**config.mk**
```make
export PLATFORM = asap7
export DESIGN_NAME = bist_diag_receiver
export DESIGN_NICKNAME = d
export VERILOG_FILES = /design/src/rtl/bist_pkg.sv /design/src/rtl/bist_pattern_gen.sv /design/src/rtl/bist_diag_receiver.sv
export SDC_FILE = /design/constraint.sdc
export NUM_CORES = 1
export LEC_CHECK = 0
export CAP_MARGIN = 0
export CORE_MARGIN = 2.5
export CORE_UTILIZATION = 40
export CORNER = TC
export CTS_CLUSTER_DIAMETER = 30
export DETAILED_ROUTE_END_ITERATION = 6
export DONT_BUFFER_PORTS = 1
export GPL_TIMING_DRIVEN = 0
export PLACE_DENSITY = 0.6
export SLEW_MARGIN = 20
export SYNTH_ARGS = -nofsm -noshare
export SYNTH_HDL_FRONTEND = slang
export SYNTH_SLANG_ARGS = --single-unit
```
**constraint.sdc**
```tcl
# times in ps, capacitances in fF
create_clock -name clk -period 600 [get_ports clk]
set_clock_uncertainty 5 [all_clocks]
set_input_delay 0 -clock clk [delete_from_list [all_inputs] [get_ports clk]]
set_output_delay 0 -clock clk [all_outputs]
set_load 2 [all_outputs]
```
**src/rtl/bist_pkg.sv**
```systemverilog
// Shared BIST definitions: LFSR polynomial, chunk salt, mode/state enums.
// Sender and receiver both import this so their pattern streams agree.
package bist_pkg;

  localparam int          LFSR_W     = 32;
  localparam logic [31:0] LFSR_TAPS  = 32'h8020_0003;
  localparam logic [31:0] CHUNK_SALT = 32'h9E37_79B9;

  typedef enum logic {
    BIST_LFSR = 1'b0,
    BIST_WALK = 1'b1
  } bist_mode_e;

  typedef enum logic [1:0] {
    ALIGN = 2'd0,
    TEST  = 2'd1,
    DONE  = 2'd2
  } bist_rx_state_e;

  // Right-shifting Galois step: feedback taps applied when the bit shifted out is 1.
  function automatic logic [LFSR_W-1:0] bist_lfsr_next(input logic [LFSR_W-1:0] s);
    logic [LFSR_W-1:0] nxt;
    nxt = {1'b0, s[LFSR_W-1:1]};
    if (s[0]) begin
      nxt = nxt ^ LFSR_TAPS;
    end else begin
      nxt = nxt;
    end
    return nxt;
  endfunction

endpackage

```
**src/rtl/bist_pattern_gen.sv**
```systemverilog
// Pattern source shared by bist_sender and bist_diag_receiver: LFSR with salted
// 32-bit chunk expansion, or walking one-hot followed by walking one-cold.
module bist_pattern_gen
  import bist_pkg::*;
#(
  parameter int          TEST_CHANNELS = 70,
  parameter logic [31:0] SEED          = 32'hdeadbeef
) (
  input  logic                     clk,
  input  logic                     reset_n,
  input  logic                     mode,
  input  logic                     advance,
  output logic [TEST_CHANNELS-1:0] pattern
);

  localparam int IW = $clog2(2 * TEST_CHANNELS + 1);

  logic [LFSR_W-1:0]        r_lfsr;
  logic [IW-1:0]            r_idx;
  bist_mode_e               r_mode;
  logic [31:0]              w_salt;
  logic [TEST_CHANNELS-1:0] w_lfsr_pat;
  logic [TEST_CHANNELS-1:0] w_walk_pat;

  // Generator state: mode is latched only while in reset, then stepped per case.
  always_ff @(posedge clk) begin
    if (!reset_n) begin
      r_lfsr <= SEED;
      r_idx  <= '0;
      r_mode <= bist_mode_e'(mode);
    end else if (advance) begin
      if (r_mode == BIST_WALK) begin
        r_idx <= r_idx + IW'(1);
      end else begin
        r_lfsr <= bist_lfsr_next(r_lfsr);
      end
    end
  end

  // Chunk k = lfsr ^ (k * salt); the salt keeps channel i and i+32 from aliasing.
  always_comb begin
    w_salt     = '0;
    w_lfsr_pat = '0;
    for (int i = 0; i < TEST_CHANNELS; i++) begin
      w_salt        = 32'(i / 32) * CHUNK_SALT;
      w_lfsr_pat[i] = r_lfsr[i % 32] ^ w_salt[i % 32];
    end
  end

  // First TEST_CHANNELS cases walk a single 1, the next TEST_CHANNELS walk a single 0.
  always_comb begin
    w_walk_pat = '0;
    for (int i = 0; i < TEST_CHANNELS; i++) begin
      if (r_idx < IW'(TEST_CHANNELS)) begin
        w_walk_pat[i] = (r_idx == IW'(i));
      end else begin
        w_walk_pat[i] = (r_idx != IW'(i + TEST_CHANNELS));
      end
    end
  end

  assign pattern = (r_mode == BIST_WALK) ? w_walk_pat : w_lfsr_pat;

endmodule

```
**src/rtl/bist_diag_receiver.sv**
```systemverilog
// Link BIST receiver: compares the received link against a local pattern copy,
// builds sticky stuck-high/stuck-low maps and a saturating error count.
module bist_diag_receiver
  import bist_pkg::*;
#(
  parameter int          TEST_CHANNELS = 70,
  parameter logic [31:0] SEED          = 32'hdeadbeef,
  parameter int          TEST_CASES    = 1000,
  parameter int          ALIGN_CYCLES  = 0,
  parameter int          ERR_W         = 16
) (
  input  logic                     clk,
  input  logic                     reset_n,
  input  logic                     mode,
  input  logic [TEST_CHANNELS-1:0] input_channels,
  output logic                     busy,
  output logic                     failed,
  output logic [TEST_CHANNELS-1:0] fault_hi_map,
  output logic [TEST_CHANNELS-1:0] fault_lo_map,
  output logic [ERR_W-1:0]         err_count,
  output logic [TEST_CHANNELS-1:0] output_channels
);

  localparam int MAXC = (TEST_CASES > 2 * TEST_CHANNELS) ? TEST_CASES : 2 * TEST_CHANNELS;
  localparam int CW   = $clog2(MAXC + 1);
  localparam int AW   = (ALIGN_CYCLES > 0) ? $clog2(ALIGN_CYCLES + 1) : 1;

  localparam logic [CW-1:0] LAST_LFSR  = CW'(TEST_CASES - 1);
  localparam logic [CW-1:0] LAST_WALK  = CW'(2 * TEST_CHANNELS - 1);
  localparam logic [AW-1:0] ALIGN_LAST = AW'(ALIGN_CYCLES);

  bist_rx_state_e           r_state;
  bist_mode_e               r_mode;
  logic [AW-1:0]            r_align;
  logic [CW-1:0]            r_case;
  logic                     r_busy;
  logic                     r_failed;
  logic [TEST_CHANNELS-1:0] r_hi;
  logic [TEST_CHANNELS-1:0] r_lo;
  logic [ERR_W-1:0]         r_err;

  logic                     w_advance;
  logic                     w_last;
  logic [TEST_CHANNELS-1:0] w_expected;
  logic [TEST_CHANNELS-1:0] w_mism;

  assign w_advance = (r_state == TEST);
  assign w_last    = (r_case == ((r_mode == BIST_WALK) ? LAST_WALK : LAST_LFSR));
  assign w_mism    = input_channels ^ w_expected;

  bist_pattern_gen #(
    .TEST_CHANNELS (TEST_CHANNELS),
    .SEED          (SEED)
  ) u_gen (
    .clk     (clk),
    .reset_n (reset_n),
    .mode    (mode),
    .advance (w_advance),
    .pattern (w_expected)
  );

  // ALIGN -> TEST -> DONE sequencer; the last case is compared on the TEST->DONE edge.
  always_ff @(posedge clk) begin
    if (!reset_n) begin
      r_state  <= ALIGN;
      r_mode   <= bist_mode_e'(mode);
      r_align  <= '0;
      r_case   <= '0;
      r_busy   <= 1'b1;
      r_failed <= 1'b0;
      r_hi     <= '0;
      r_lo     <= '0;
      r_err    <= '0;
    end else begin
      case (r_state)
        ALIGN: begin
          if (r_align == ALIGN_LAST) begin
            r_state <= TEST;
          end else begin
            r_align <= r_align + AW'(1);
          end
        end
        TEST: begin
          r_hi   <= r_hi | (w_mism & ~w_expected);
          r_lo   <= r_lo | (w_mism & w_expected);
          r_case <= r_case + CW'(1);
          if (|w_mism) begin
            r_failed <= 1'b1;
            if (r_err != {ERR_W{1'b1}}) begin
              r_err <= r_err + ERR_W'(1);
            end
          end
          if (w_last) begin
            r_state <= DONE;
            r_busy  <= 1'b0;
          end
        end
        DONE: begin
          r_busy <= 1'b0;
        end
        default: begin
          r_state <= ALIGN;
          r_busy  <= 1'b1;
        end
      endcase
    end
  end

  // Transparent pass-through once the test is over, quiet link before that.
  always_comb begin
    if (r_state == DONE) begin
      output_channels = input_channels;
    end else begin
      output_channels = '0;
    end
  end

  assign busy         = r_busy;
  assign failed       = r_failed;
  assign fault_hi_map = r_hi;
  assign fault_lo_map = r_lo;
  assign err_count    = r_err;

endmodule

```
==> results of run 1 <==
-- how the worst min path moves through the flow --
stage	start	end	slack, ps	cells after the start
floorplan	mode	u_gen.r_mode$_DFFE_PN_	2	1
global placement	mode	u_gen.r_mode$_DFFE_PN_	5	1
detailed placement	mode	u_gen.r_mode$_DFFE_PN_	5	1
CTS	mode	u_gen.r_mode$_DFFE_PN_	-70	3
global route	input_channels[12]	fault_hi_map[12]$_SDFFE_PN0P_	0.3	7
finish	input_channels[40]	fault_lo_map[40]$_SDFFE_PN0P_	5	8
-- final cells by class --
type | count | area, sq um
fillers | 2286 | 208.8
multi-input cells | 1005 | 99.01
flip-flops and latches | 211 | 61.53
repair buffers | 551 | 40.21
inverters | 217 | 9.535
plain buffers | 110 | 8.661
clock buffers | 39 | 5.511
well taps | 154 | 4.491
clock inverters | 1 | 0.07290
-- layer usage --
| layer | vias up | GRT usage (%) | share of wire (%) |
|---|---|---|---|
| M1 | 6438 | - | - |
| M2 | 9745 | 24.12 | 28 |
| M3 | 2038 | 25.19 | 47 |
| M4 | 448 | 6.088 | 16 |
| M5 | 19 | 6.901 | 8.3 |
| M6 | 7 | 0 | 0.11 |
| M7 | - | 0 | 0.16 |
-- timing repair --
item / 4_1_cts / 5_1_grt
endpoints found under the hold margin: 190 / 145
setup endpoints to repair: 11 / 11
setup buffers: 1 / 2
gates resized for setup: 2 / 10
cloned: 0 / 0
hold buffers: 350 / 198
pin swaps: 0 / 3
-- stage by stage --
stage,util [%],setup TNS (ps)
2_1_floorplan,-,0
3_3_place_gp,41.79,-40.27
3_5_place_dp,41.79,-84.41
4_1_cts,48.92,0
5_1_grt,52.31,0
6_report,52.31,0
-- power by group --
part	switching, uW	internal [uW]
Sequential	13.3	448
Combinational	147	137
Clock	149	168
Total	309	753
-- cell usage after synthesis, types with 2 or more instances --
| master | n | area (sq um) |
|---|---|---|
| BUFx6f | 6 | 0.8748 |
| AOI22x1 | 4 | 0.5832 |
| OR2x2 | 17 | 1.487 |
| NOR3x1 | 2 | 0.3208 |
| AO22x1 | 16 | 2.100 |
| AO221x1 | 22 | 3.208 |
| AOI21x1 | 53 | 6.182 |
| AND4x1 | 28 | 2.858 |
| OR4x1 | 31 | 3.164 |
| NOR2x1 | 53 | 4.636 |
| OAI21x1 | 12 | 1.400 |
| AOI211x1 | 5 | 0.8748 |
| AOI221x1 | 4 | 0.8165 |
| AND5x1 | 8 | 0.9331 |
| OR3x1 | 47 | 4.112 |
| OAI22x1 | 6 | 0.8748 |
| OA211x2 | 26 | 3.033 |
| AND2x2 | 105 | 9.185 |
| XOR2x2 | 6 | 0.9623 |
| AO21x1 | 185 | 16.18 |
| OA21x2 | 89 | 9.083 |
| OR5x1 | 17 | 1.983 |
| XNOR2x2 | 8 | 1.283 |
| DFFHQNx1 | 211 | 61.53 |
| OA31x2 | 2 | 0.4374 |
| BUFx3 | 3 | 0.2624 |
| BUFx2 | 101 | 7.363 |
| INVx1 | 217 | 9.492 |
| AND3x1 | 169 | 14.78 |
| NAND2x1 | 82 | 7.173 |
-- registers in the layout, indices dropped and copies added (netlist names) --
signal,count
busy,1
err_count,16
failed,1
fault_hi_map,70
fault_lo_map,70
r_case,10
r_state,2
u_gen.r_idx,8
u_gen.r_lfsr,32
u_gen.r_mode,1
-- worst max-delay path: stages (launching register included) --
cell and delay [ps]:
DFFHQNx1 54, BUFx6f 23, AND4x2 44, AO21x1 24, BUFx6f 22, BUFx6f 23
AO21x1 22, AOI221x1 29, OR4x1 45, OR5x1 40, OR4x1 49, OR3x1 34
OR5x2 71, BUFx6f 31, AO21x1 22, OA211x2 34
-- placed cells by master (no fill, tap or decap), types with 6 or more instances in the layout --
| cell | synthesis | layout |
|---|---|---|
| AND3x1 | 169 | 169 |
| XOR2x2 | 6 | 6 |
| AO21x1 | 185 | 185 |
| OR3x1 | 47 | 47 |
| OA211x2 | 26 | 26 |
| OAI21x1 | 12 | 12 |
| OR2x2 | 17 | 17 |
| OR5x1 | 17 | 17 |
| BUFx2 | 101 | 655 |
| OA21x2 | 89 | 89 |
| BUFx3 | 3 | 7 |
| AO221x1 | 22 | 22 |
| AND2x2 | 105 | 105 |
| OR4x1 | 31 | 30 |
| BUFx8 | 0 | 24 |
| INVx1 | 217 | 214 |
| NAND2x1 | 82 | 82 |
| OAI22x1 | 6 | 6 |
| DFFHQNx1 | 211 | 211 |
| XNOR2x2 | 8 | 8 |
| NOR2x1 | 53 | 53 |
| AND4x1 | 28 | 25 |
| BUFx6f | 6 | 8 |
| AO22x1 | 16 | 16 |
| AND5x1 | 8 | 8 |
| AOI21x1 | 53 | 53 |
-- cells by family (layout without fill, tap and decap cells) --
| logic type | Yosys count | in the layout | share of synthesized area (%) |
|---|---|---|---|
| xor+xnor | 14 | 14 | 1.258 |
| buf+inv | 327 | 918 | 10.08 |
| simple gates | 561 | 561 | 28.51 |
| compound gates | 430 | 430 | 25.68 |
| flops | 211 | 211 | 34.47 |
==> impl_metrics.tcl, run 1 <==
set metrics [dict create \
    status "finished clean" \
    diodes 0 \
    dp_cells 1697 \
    reg2regPathDepth 15 \
    dpl_cell_area_sq_um 183.0 \
    critPathLaunchType "register" \
    syn_to_final_growth_pct 28.32 \
    rsz0062_at_grt "false" \
    grt_use_total_pct 12.69 \
    drv_cap 0 \
    wirelength_mm 7.941 \
    r2r_slack_ps 5 \
    route.detailed.drc 0 \
    grt_pass1_wl_mm 10.28 \
    ys_ff_latch 211 \
    firstDrtPassIters 5 \
    r2r-start "u_gen.r_idx[4]$_SDFFE_PN0P_" \
    async_flop_share_pct 0 \
    synth_ff_type "DFFHQNx1" \
    clock_latency_ps 103 \
    drv_slew 0 \
    mappedNetlistArea_sq_um 178.5 \
    required_ps 687 \
    p_per_area_nw_per_um2 4636 \
    hpwl_mm 5.907 \
    die_w_um 26.12 \
    crit_fanout 10 \
    design_area_sq_um 229.0 \
    drive_above_1_share_pct 45.36 \
    leakage_uw 0.2134 \
    min_period_over_period_pct 99.09 \
    initial_core_util_pct 40.76 \
    wirelength_m2_mm 2.251 \
    ir_drop_mv 2.805 \
    cp_data_arrival_time_ps 682 \
    yosysWarningCount 1 \
    fin_hold_ws_ps 5.223 \
    fin_nets 2195 \
    final.min_clock_period_ps 594.5 \
    synth_nets 1616 \
    yosysSeqAreaShare_pct 34.47 \
    cts-root-buf "BUFx4" \
    ant_nets 0 \
    gp_congestion 0.7144 \
    first_global_vias 15320 \
    synthCells 1543 \
    ctsHtreeMaxLevel 1 \
    dieArea_sq_um 682.4 \
    critPathLaunch "u_gen.r_idx[4]$_SDFFE_PN0P_" \
    rows 77 \
    cts.sinks 211 \
    power_uw 1062 \
    setup_slack_ps 5.451 \
    syn_avg_cell_area_sq_um 0.1157 \
    path_clk_slew_ps 16 \
    setup_viol 0 \
    grt_max_degree 13 \
    hold_violations 0 \
    vias 18700 \
    ys_types 38 \
    cts_tree "done" \
    timing.rr.end "err_count[9]$_SDFFE_PN0P_" \
    fmax_ghz 1.682 \
    cts.path.max_buffers 3 \
    numPortBuffers 0 \
    cts_buffers 26 \
    overflow 0 \
    viasPerCell 8.171 \
    path_class "reg -> reg" \
    critPathCaptureType "register" \
    die_h_um 26.12 \
    wl_m3_mm 3.703 \
    crit_end "err_count[9]$_SDFFE_PN0P_" \
    worstHoldPathType "in -> reg" \
    dp_slack_ps -9.220 \
    maxSlewHeadroom_pct 65.27 \
    instances_no_fill 2288 \
    worst_pin_slew_ps 111.1 \
    core_region_area_sq_um 437.8 \
    dr.first_iter.drc_count 586 \
    wl_m4_mm 1.304 \
    wl_per_cell_um 3.471 \
    io_pins 301 \
]
Note: power is estimated with default switching activity, not from simulation.
==> run 2, diff against run 1 <==
PLACE_DENSITY = 0.62   (was 0.6)
clock period = 513 ps   (was 600 ps; I/O delays follow)
==> run 2 against run 1 <==
Critical path type unchanged; combinational power up 18%; the run now ends with negative setup slack unresolved; critical path depth down 2; non-clock buffer count up 17; flip-flop and latch count unchanged; setup slack worse by 72 ps; largest cell class unchanged; count of clock-buffer cells in the layout up 2; final cell count up 0.83%; routed wire length up 1.3%; via count up 1.8%; first-iteration DRC count down 22%; sequential power up 17%; die area unchanged.
==> impl_metrics.tcl, run 2 (synthesis results as in run 1) <==
set metrics [dict create \
    overflow 0 \
    switching_share_pct 28.65 \
    drv_cap 0 \
    rsz0062_at_grt "true" \
    worstHoldPathType "in -> reg" \
    setup_viol 17 \
    timing.rr.end "err_count[6]$_SDFFE_PN0P_" \
    required_ps 602 \
    cts.sinks 211 \
    die_w_um 26.12 \
    p_int_uw 918.3 \
    worst_pin_slew_ps 104.9 \
    clock_latency_ps 104 \
    violations "negative setup slack" \
    min_to "fault_lo_map[32]$_SDFFE_PN0P_" \
    firstDrtPassIters 4 \
    fin_nets 2212 \
    cts-root-buf "BUFx4" \
    ctsHtreeMaxLevel 1 \
    wl_per_cell_um 3.486 \
    setup_slack_ps -66.79 \
    hpwl_mm 5.895 \
    pwr-share-seq_pct 41.9 \
    grt_use_total_pct 12.70 \
    leakage_uw 0.2204 \
    min_from "input_channels[32]" \
    final.min_clock_period_ps 579.8 \
    r2r_slack_ps -67 \
    power.switching_uw 368.8 \
    viasPerCell 8.248 \
    holdPathStages 8 \
    ir_drop_mv 3.280 \
    critPathLaunchType "register" \
    r2r-start "u_gen.r_idx[3]$_SDFFE_PN0P_" \
    final_common_cell "BUFx2" \
    rows 77 \
    io_pins 301 \
    cts_buffers 26 \
    power_frac_comb_pct 26.0 \
    syn_to_final_growth_pct 30.45 \
    cts_tree "done" \
    final_cell_mix "646 x BUFx2, 213 x INVx1, 210 x DFFHQNx1, 184 x AO21x1, 168 x AND3x1" \
    ant_nets 0 \
    num-fill-cells 2212 \
    path_class "reg -> reg" \
    die_h_um 26.12 \
    power_uw 1287 \
    cts.path.max_buffers 3 \
    drive_above_1_share_pct 46.68 \
    grt_pass1_wl_mm 10.26 \
    first_global_vias 15260 \
    crit_fanout 10 \
    instances_no_fill 2307 \
    vias 19030 \
    p_per_area_nw_per_um2 5530 \
    grt_max_degree 13 \
    wirelength_mm 8.043 \
    core_region_area_sq_um 437.8 \
    dr.first_iter.drc_count 455 \
    gp_congestion 0.7319 \
    hold_violations 0 \
    maxSlewHeadroom_pct 67.21 \
    drv_slew 0 \
    diodes 0 \
    path_clk_slew_ps 15 \
    status "complete, but fails checks" \
    dieArea_sq_um 682.4 \
    power.share.clock_pct 32.1 \
    cp_data_arrival_time_ps 669 \
    critPathCaptureType "register" \
    fmax_ghz 1.725 \
    initial_core_util_pct 40.76 \
    numPortBuffers 0 \
    min_period_over_period_pct 113.0 \
    dp_cells 1697 \
    route.detailed.drc 0 \
    reg2regPathDepth 13 \
]
==> run 2: cell types whose count changed in the layout (fill, tap and decap cells not counted), moves of 3 or more <==
cell     delta
AND5x1      -3
BUFx3      +21
AND5x2      +3
NAND2x2     +9
BUFx2       -9
NAND2x1     -9
BUFx4f      +3
==> run 2: repair_timing <==
action,CTS,global route
hold buffers,351,198
endpoints found under the hold margin,190,142
gates resized for setup,16,21
setup buffers,10,5
gates cloned,2,2
pin swaps,6,19
endpoints found under the setup margin,17,17
==> run 2: critical path: stages (launching register included) <==
cell	delay, ps
DFFHQNx1	54
BUFx3	32
BUFx2	36
OR4x1	56
OR4x1	42
OA211x2	44
AND2x2	28
OR4x1	34
OR3x1	43
OR3x1	34
OR5x2	66
BUFx3	31
AO21x1	21
OA211x2	35
==> run 2: worst max-delay path by stage <==
| stage | cells past startpoint | from | endpoint |
|---|---|---|---|
| floorplan | 13 | u_gen.r_idx[3]$_SDFFE_PN0P_ | err_count[9]$_SDFFE_PN0P_ |
| global placement | 13 | u_gen.r_idx[7]$_SDFFE_PN0P_ | err_count[3]$_SDFFE_PN0P_ |
| detailed placement | 13 | u_gen.r_idx[7]$_SDFFE_PN0P_ | err_count[1]$_SDFFE_PN0P_ |
| CTS | 14 | u_gen.r_idx[2]$_SDFFE_PN0P_ | err_count[5]$_SDFFE_PN0P_ |
| global route | 15 | u_gen.r_idx[2]$_SDFFE_PN0P_ | err_count[6]$_SDFFE_PN0P_ |
| finish | 13 | u_gen.r_idx[3]$_SDFFE_PN0P_ | err_count[6]$_SDFFE_PN0P_ |
==> run 2: routing by layer <==
layer  up-vias  wire (um)  GRT usage, %
M1        6474          -             -
M2        9752       2194         23.73
M3        2221       3612         25.49
M4         551       1390         6.253
M5          21        805         6.225
M6           9          7             0
M7           -         33        0.8152
==> run 2: final cells by class <==
| class | instances | area [sq um] | share of cell area (%) |
|---|---|---|---|
| sequential | 211 | 61.54 | 26.43 |
| timing repair buffer | 568 | 41.73 | 17.92 |
| inverter | 217 | 9.550 | 4.102 |
| multi-input combinational | 1005 | 100.2 | 43.03 |
| clock inverter | 1 | 0.07290 | 0.03131 |
| clock buffer | 41 | 6.371 | 2.737 |
| buffer | 110 | 8.879 | 3.814 |
| tap | 154 | 4.491 | 1.929 |
==> run 2: power by group through the flow <==
stage                     Combinational, uW  Clock [uW]  Sequential (uW)
after floorplan                         194           0              551
after global placement                  237           0              554
after detailed placement                238           0              554
after CTS                               296         413              539
after global routing                    342         432              540
final                                   334         414              539
==> run 2: through the flow <==
stage	util, %	setup WS [ps]	area [sq um]	TNS, ps	hold slack [ps]
6_report	53.17	-66.79	232.8	-1027	3.559
3_3_place_gp	41.81	-61.82	183.1	-914.3	4.622
5_1_grt	53.17	-68.32	232.8	-1051	0.1390
3_5_place_dp	41.81	-63.46	183.1	-936.9	5.053
4_1_cts	49.49	-59.40	216.7	-926.8	-69.81
2_1_floorplan	-	0.2252	178.6	0	2.445
==> run 3, diff against run 2 <==
CELL_PAD_IN_SITES_DETAIL_PLACEMENT = 1   (was not set)
CELL_PAD_IN_SITES_GLOBAL_PLACEMENT = 1   (was not set)
PLACE_DENSITY = 0.76   (was 0.62)
==> run 3 against run 2 <==
The flow still finishes with violations (negative setup slack); combinational power increased by 3%; global-route usage increased by 1.2 points; count of clock-buffer cells in the layout rose by 2; via count grew 4.2%.
==> impl_metrics.tcl, run 3 (synthesis results as in run 1) <==
set metrics [dict create \
    wirelength_mm 9.199 \
    firstDrtPassIters 5 \
    path_class "reg -> reg" \
    p_per_area_nw_per_um2 5578 \
    violations "negative setup slack" \
    io_pins 301 \
    drv_cap 0 \
    initial_core_util_pct 40.76 \
    setup_slack_ps -76.47 \
    dp_slack_ps -67.69 \
    syn_to_final_growth_pct 30.11 \
    holdPathStages 7 \
    vias 19840 \
    dieArea_sq_um 682.4 \
    r2r-start "u_gen.r_idx[4]$_SDFFE_PN0P_" \
    fmax_ghz 1.696 \
    cts-root-buf "BUFx4" \
    hpwl_mm 6.067 \
    min_from "input_channels[44]" \
    r2r_slack_ps -76 \
    final_common_cell "BUFx2" \
    min_to "fault_hi_map[44]$_SDFFE_PN0P_" \
    core_region_area_sq_um 437.8 \
    critPathLaunchType "register" \
    route.detailed.drc 0 \
    viasPerCell 8.594 \
    ctsHtreeMaxLevel 1 \
    timing.rr.end "err_count[8]$_SDFFE_PN0P_" \
    rows 77 \
    num-fill-cells 3289 \
    drv_slew 0 \
    fin_nets 2211 \
    diodes 0 \
    drive_above_1_share_pct 46.33 \
    leakage_uw 0.2199 \
    maxSlewHeadroom_pct 65.52 \
    min_period_over_period_pct 114.9 \
    worst_pin_slew_ps 110.3 \
    grt_pass1_wl_mm 11.28 \
    rsz0062_at_grt "true" \
    path_clk_slew_ps 17 \
    ir_drop_mv 3.042 \
    switching_share_pct 30.33 \
    numPortBuffers 0 \
    worstHoldPathType "in -> reg" \
    final.min_clock_period_ps 589.5 \
    hold_violations 0 \
    status "complete, but fails checks" \
    cts.sinks 211 \
    clock_latency_ps 105 \
    cts_tree "done" \
    first_global_vias 16330 \
    gp_congestion 0.7486 \
    reg2regPathDepth 13 \
    grt_use_total_pct 13.90 \
    cts_buffers 27 \
    crit_fanout 10 \
    final_cell_mix "646 x BUFx2, 213 x INVx1, 211 x DFFHQNx1, 185 x AO21x1, 168 x AND3x1" \
    die_w_um 26.12 \
    pwr-share-seq_pct 41.7 \
    cp_data_arrival_time_ps 678 \
    required_ps 602 \
    cts.path.max_buffers 3 \
    power_frac_comb_pct 26.7 \
    overflow 0 \
    critPathCaptureType "register" \
    setup_viol 17 \
    fin_util_pct 53.04 \
    die_h_um 26.12 \
    grt_max_degree 14 \
    wl_per_cell_um 3.986 \
    power.share.clock_pct 31.6 \
    ant_nets 0 \
    p_int_uw 902.2 \
    power.switching_uw 392.8 \
    dr.first_iter.drc_count 474 \
]
run 3: cell types whose count changed in the layout (fill, tap and decap cells not counted), moves of 3 or more:
cell	delta
NAND2x1	+4
BUFx3	-3
BUFx6f	+3
BUFx4f	+3
NAND2x2	-4
run 3: layout make-up:
cell class | instances | area (sq um) | area share [%]
clock inverter | 2 | 0.1458 | 0.06279
buffer | 110 | 8.908 | 3.836
tap | 154 | 4.491 | 1.934
multi-input combinational | 1005 | 99.74 | 42.95
sequential | 211 | 61.53 | 26.50
inverter | 217 | 9.550 | 4.113
timing repair buffer | 566 | 41.74 | 17.98
clock buffer | 43 | 6.109 | 2.631
run 3: power by group through the flow:
stage | Sequential, uW | Combinational, uW | Clock (uW)
3_3_place_gp | 554 | 238 | 0
3_5_place_dp | 554 | 239 | 0
2_1_floorplan | 551 | 194 | 0
6_report | 541 | 345 | 409
4_1_cts | 539 | 298 | 397
5_1_grt | 541 | 350 | 421
run 3: worst max-delay path, cell delays in order, from the launching register on:
cell,delay [ps]
DFFHQNx1,51
BUFx3,26
INVx1,29
AND4x1,61
BUFx3,42
AOI21x1,13
AO22x1,41
AO22x1,33
OR4x1,42
OR5x1,62
OR5x2,77
BUFx6f,30
AO21x1,22
OA211x2,35
run 3: worst max path at each step:
| stage | slack [ps] | startpoint | cells after the start | end |
|---|---|---|---|---|
| 2_1_floorplan | 0.2 | u_gen.r_idx[3]$_SDFFE_PN0P_ | 13 | err_count[9]$_SDFFE_PN0P_ |
| 6_report | -76 | u_gen.r_idx[4]$_SDFFE_PN0P_ | 13 | err_count[8]$_SDFFE_PN0P_ |
| 3_5_place_dp | -68 | u_gen.r_idx[7]$_SDFFE_PN0P_ | 13 | err_count[3]$_SDFFE_PN0P_ |
| 5_1_grt | -78 | u_gen.r_idx[7]$_SDFFE_PN0P_ | 14 | err_count[9]$_SDFFE_PN0P_ |
| 3_3_place_gp | -64 | u_gen.r_idx[7]$_SDFFE_PN0P_ | 13 | err_count[1]$_SDFFE_PN0P_ |
| 4_1_cts | -66 | u_gen.r_idx[7]$_SDFFE_PN0P_ | 14 | err_count[9]$_SDFFE_PN0P_ |
run 3: repair_timing:
item	CTS	global route
hold endpoints to repair	190	132
pin swaps	15	6
hold buffers	353	194
cloned	2	0
setup buffers	15	2
resized for setup	20	9
setup endpoints to repair	17	17
run 3: routing by layer:
| layer | vias up | track usage, % | wire (um) |
|---|---|---|---|
| M6 | 20 | 0.1421 | 21 |
| M7 | - | 0.5847 | 48 |
| M5 | 44 | 7.234 | 871 |
| M3 | 2382 | 28.49 | 4315 |
| M1 | 6474 | - | - |
| M4 | 639 | 6.361 | 1584 |
| M2 | 10280 | 25.47 | 2358 |
run 3: per-stage QoR:
stage	cell area (sq um)	std cells	hold slack (ps)	setup TNS [ps]	total power (uW)
floorplan	178.6	1543	2.445	0	744.9
global placement	183.1	1697	4.391	-952.8	791.4
detailed placement	183.1	1697	4.991	-983.1	793.6
CTS	217.3	2112	-70.80	-1023	1234
global route	232.2	2308	-0.7480	-1220	1312
finish	232.2	2308	2.678	-1173	1295
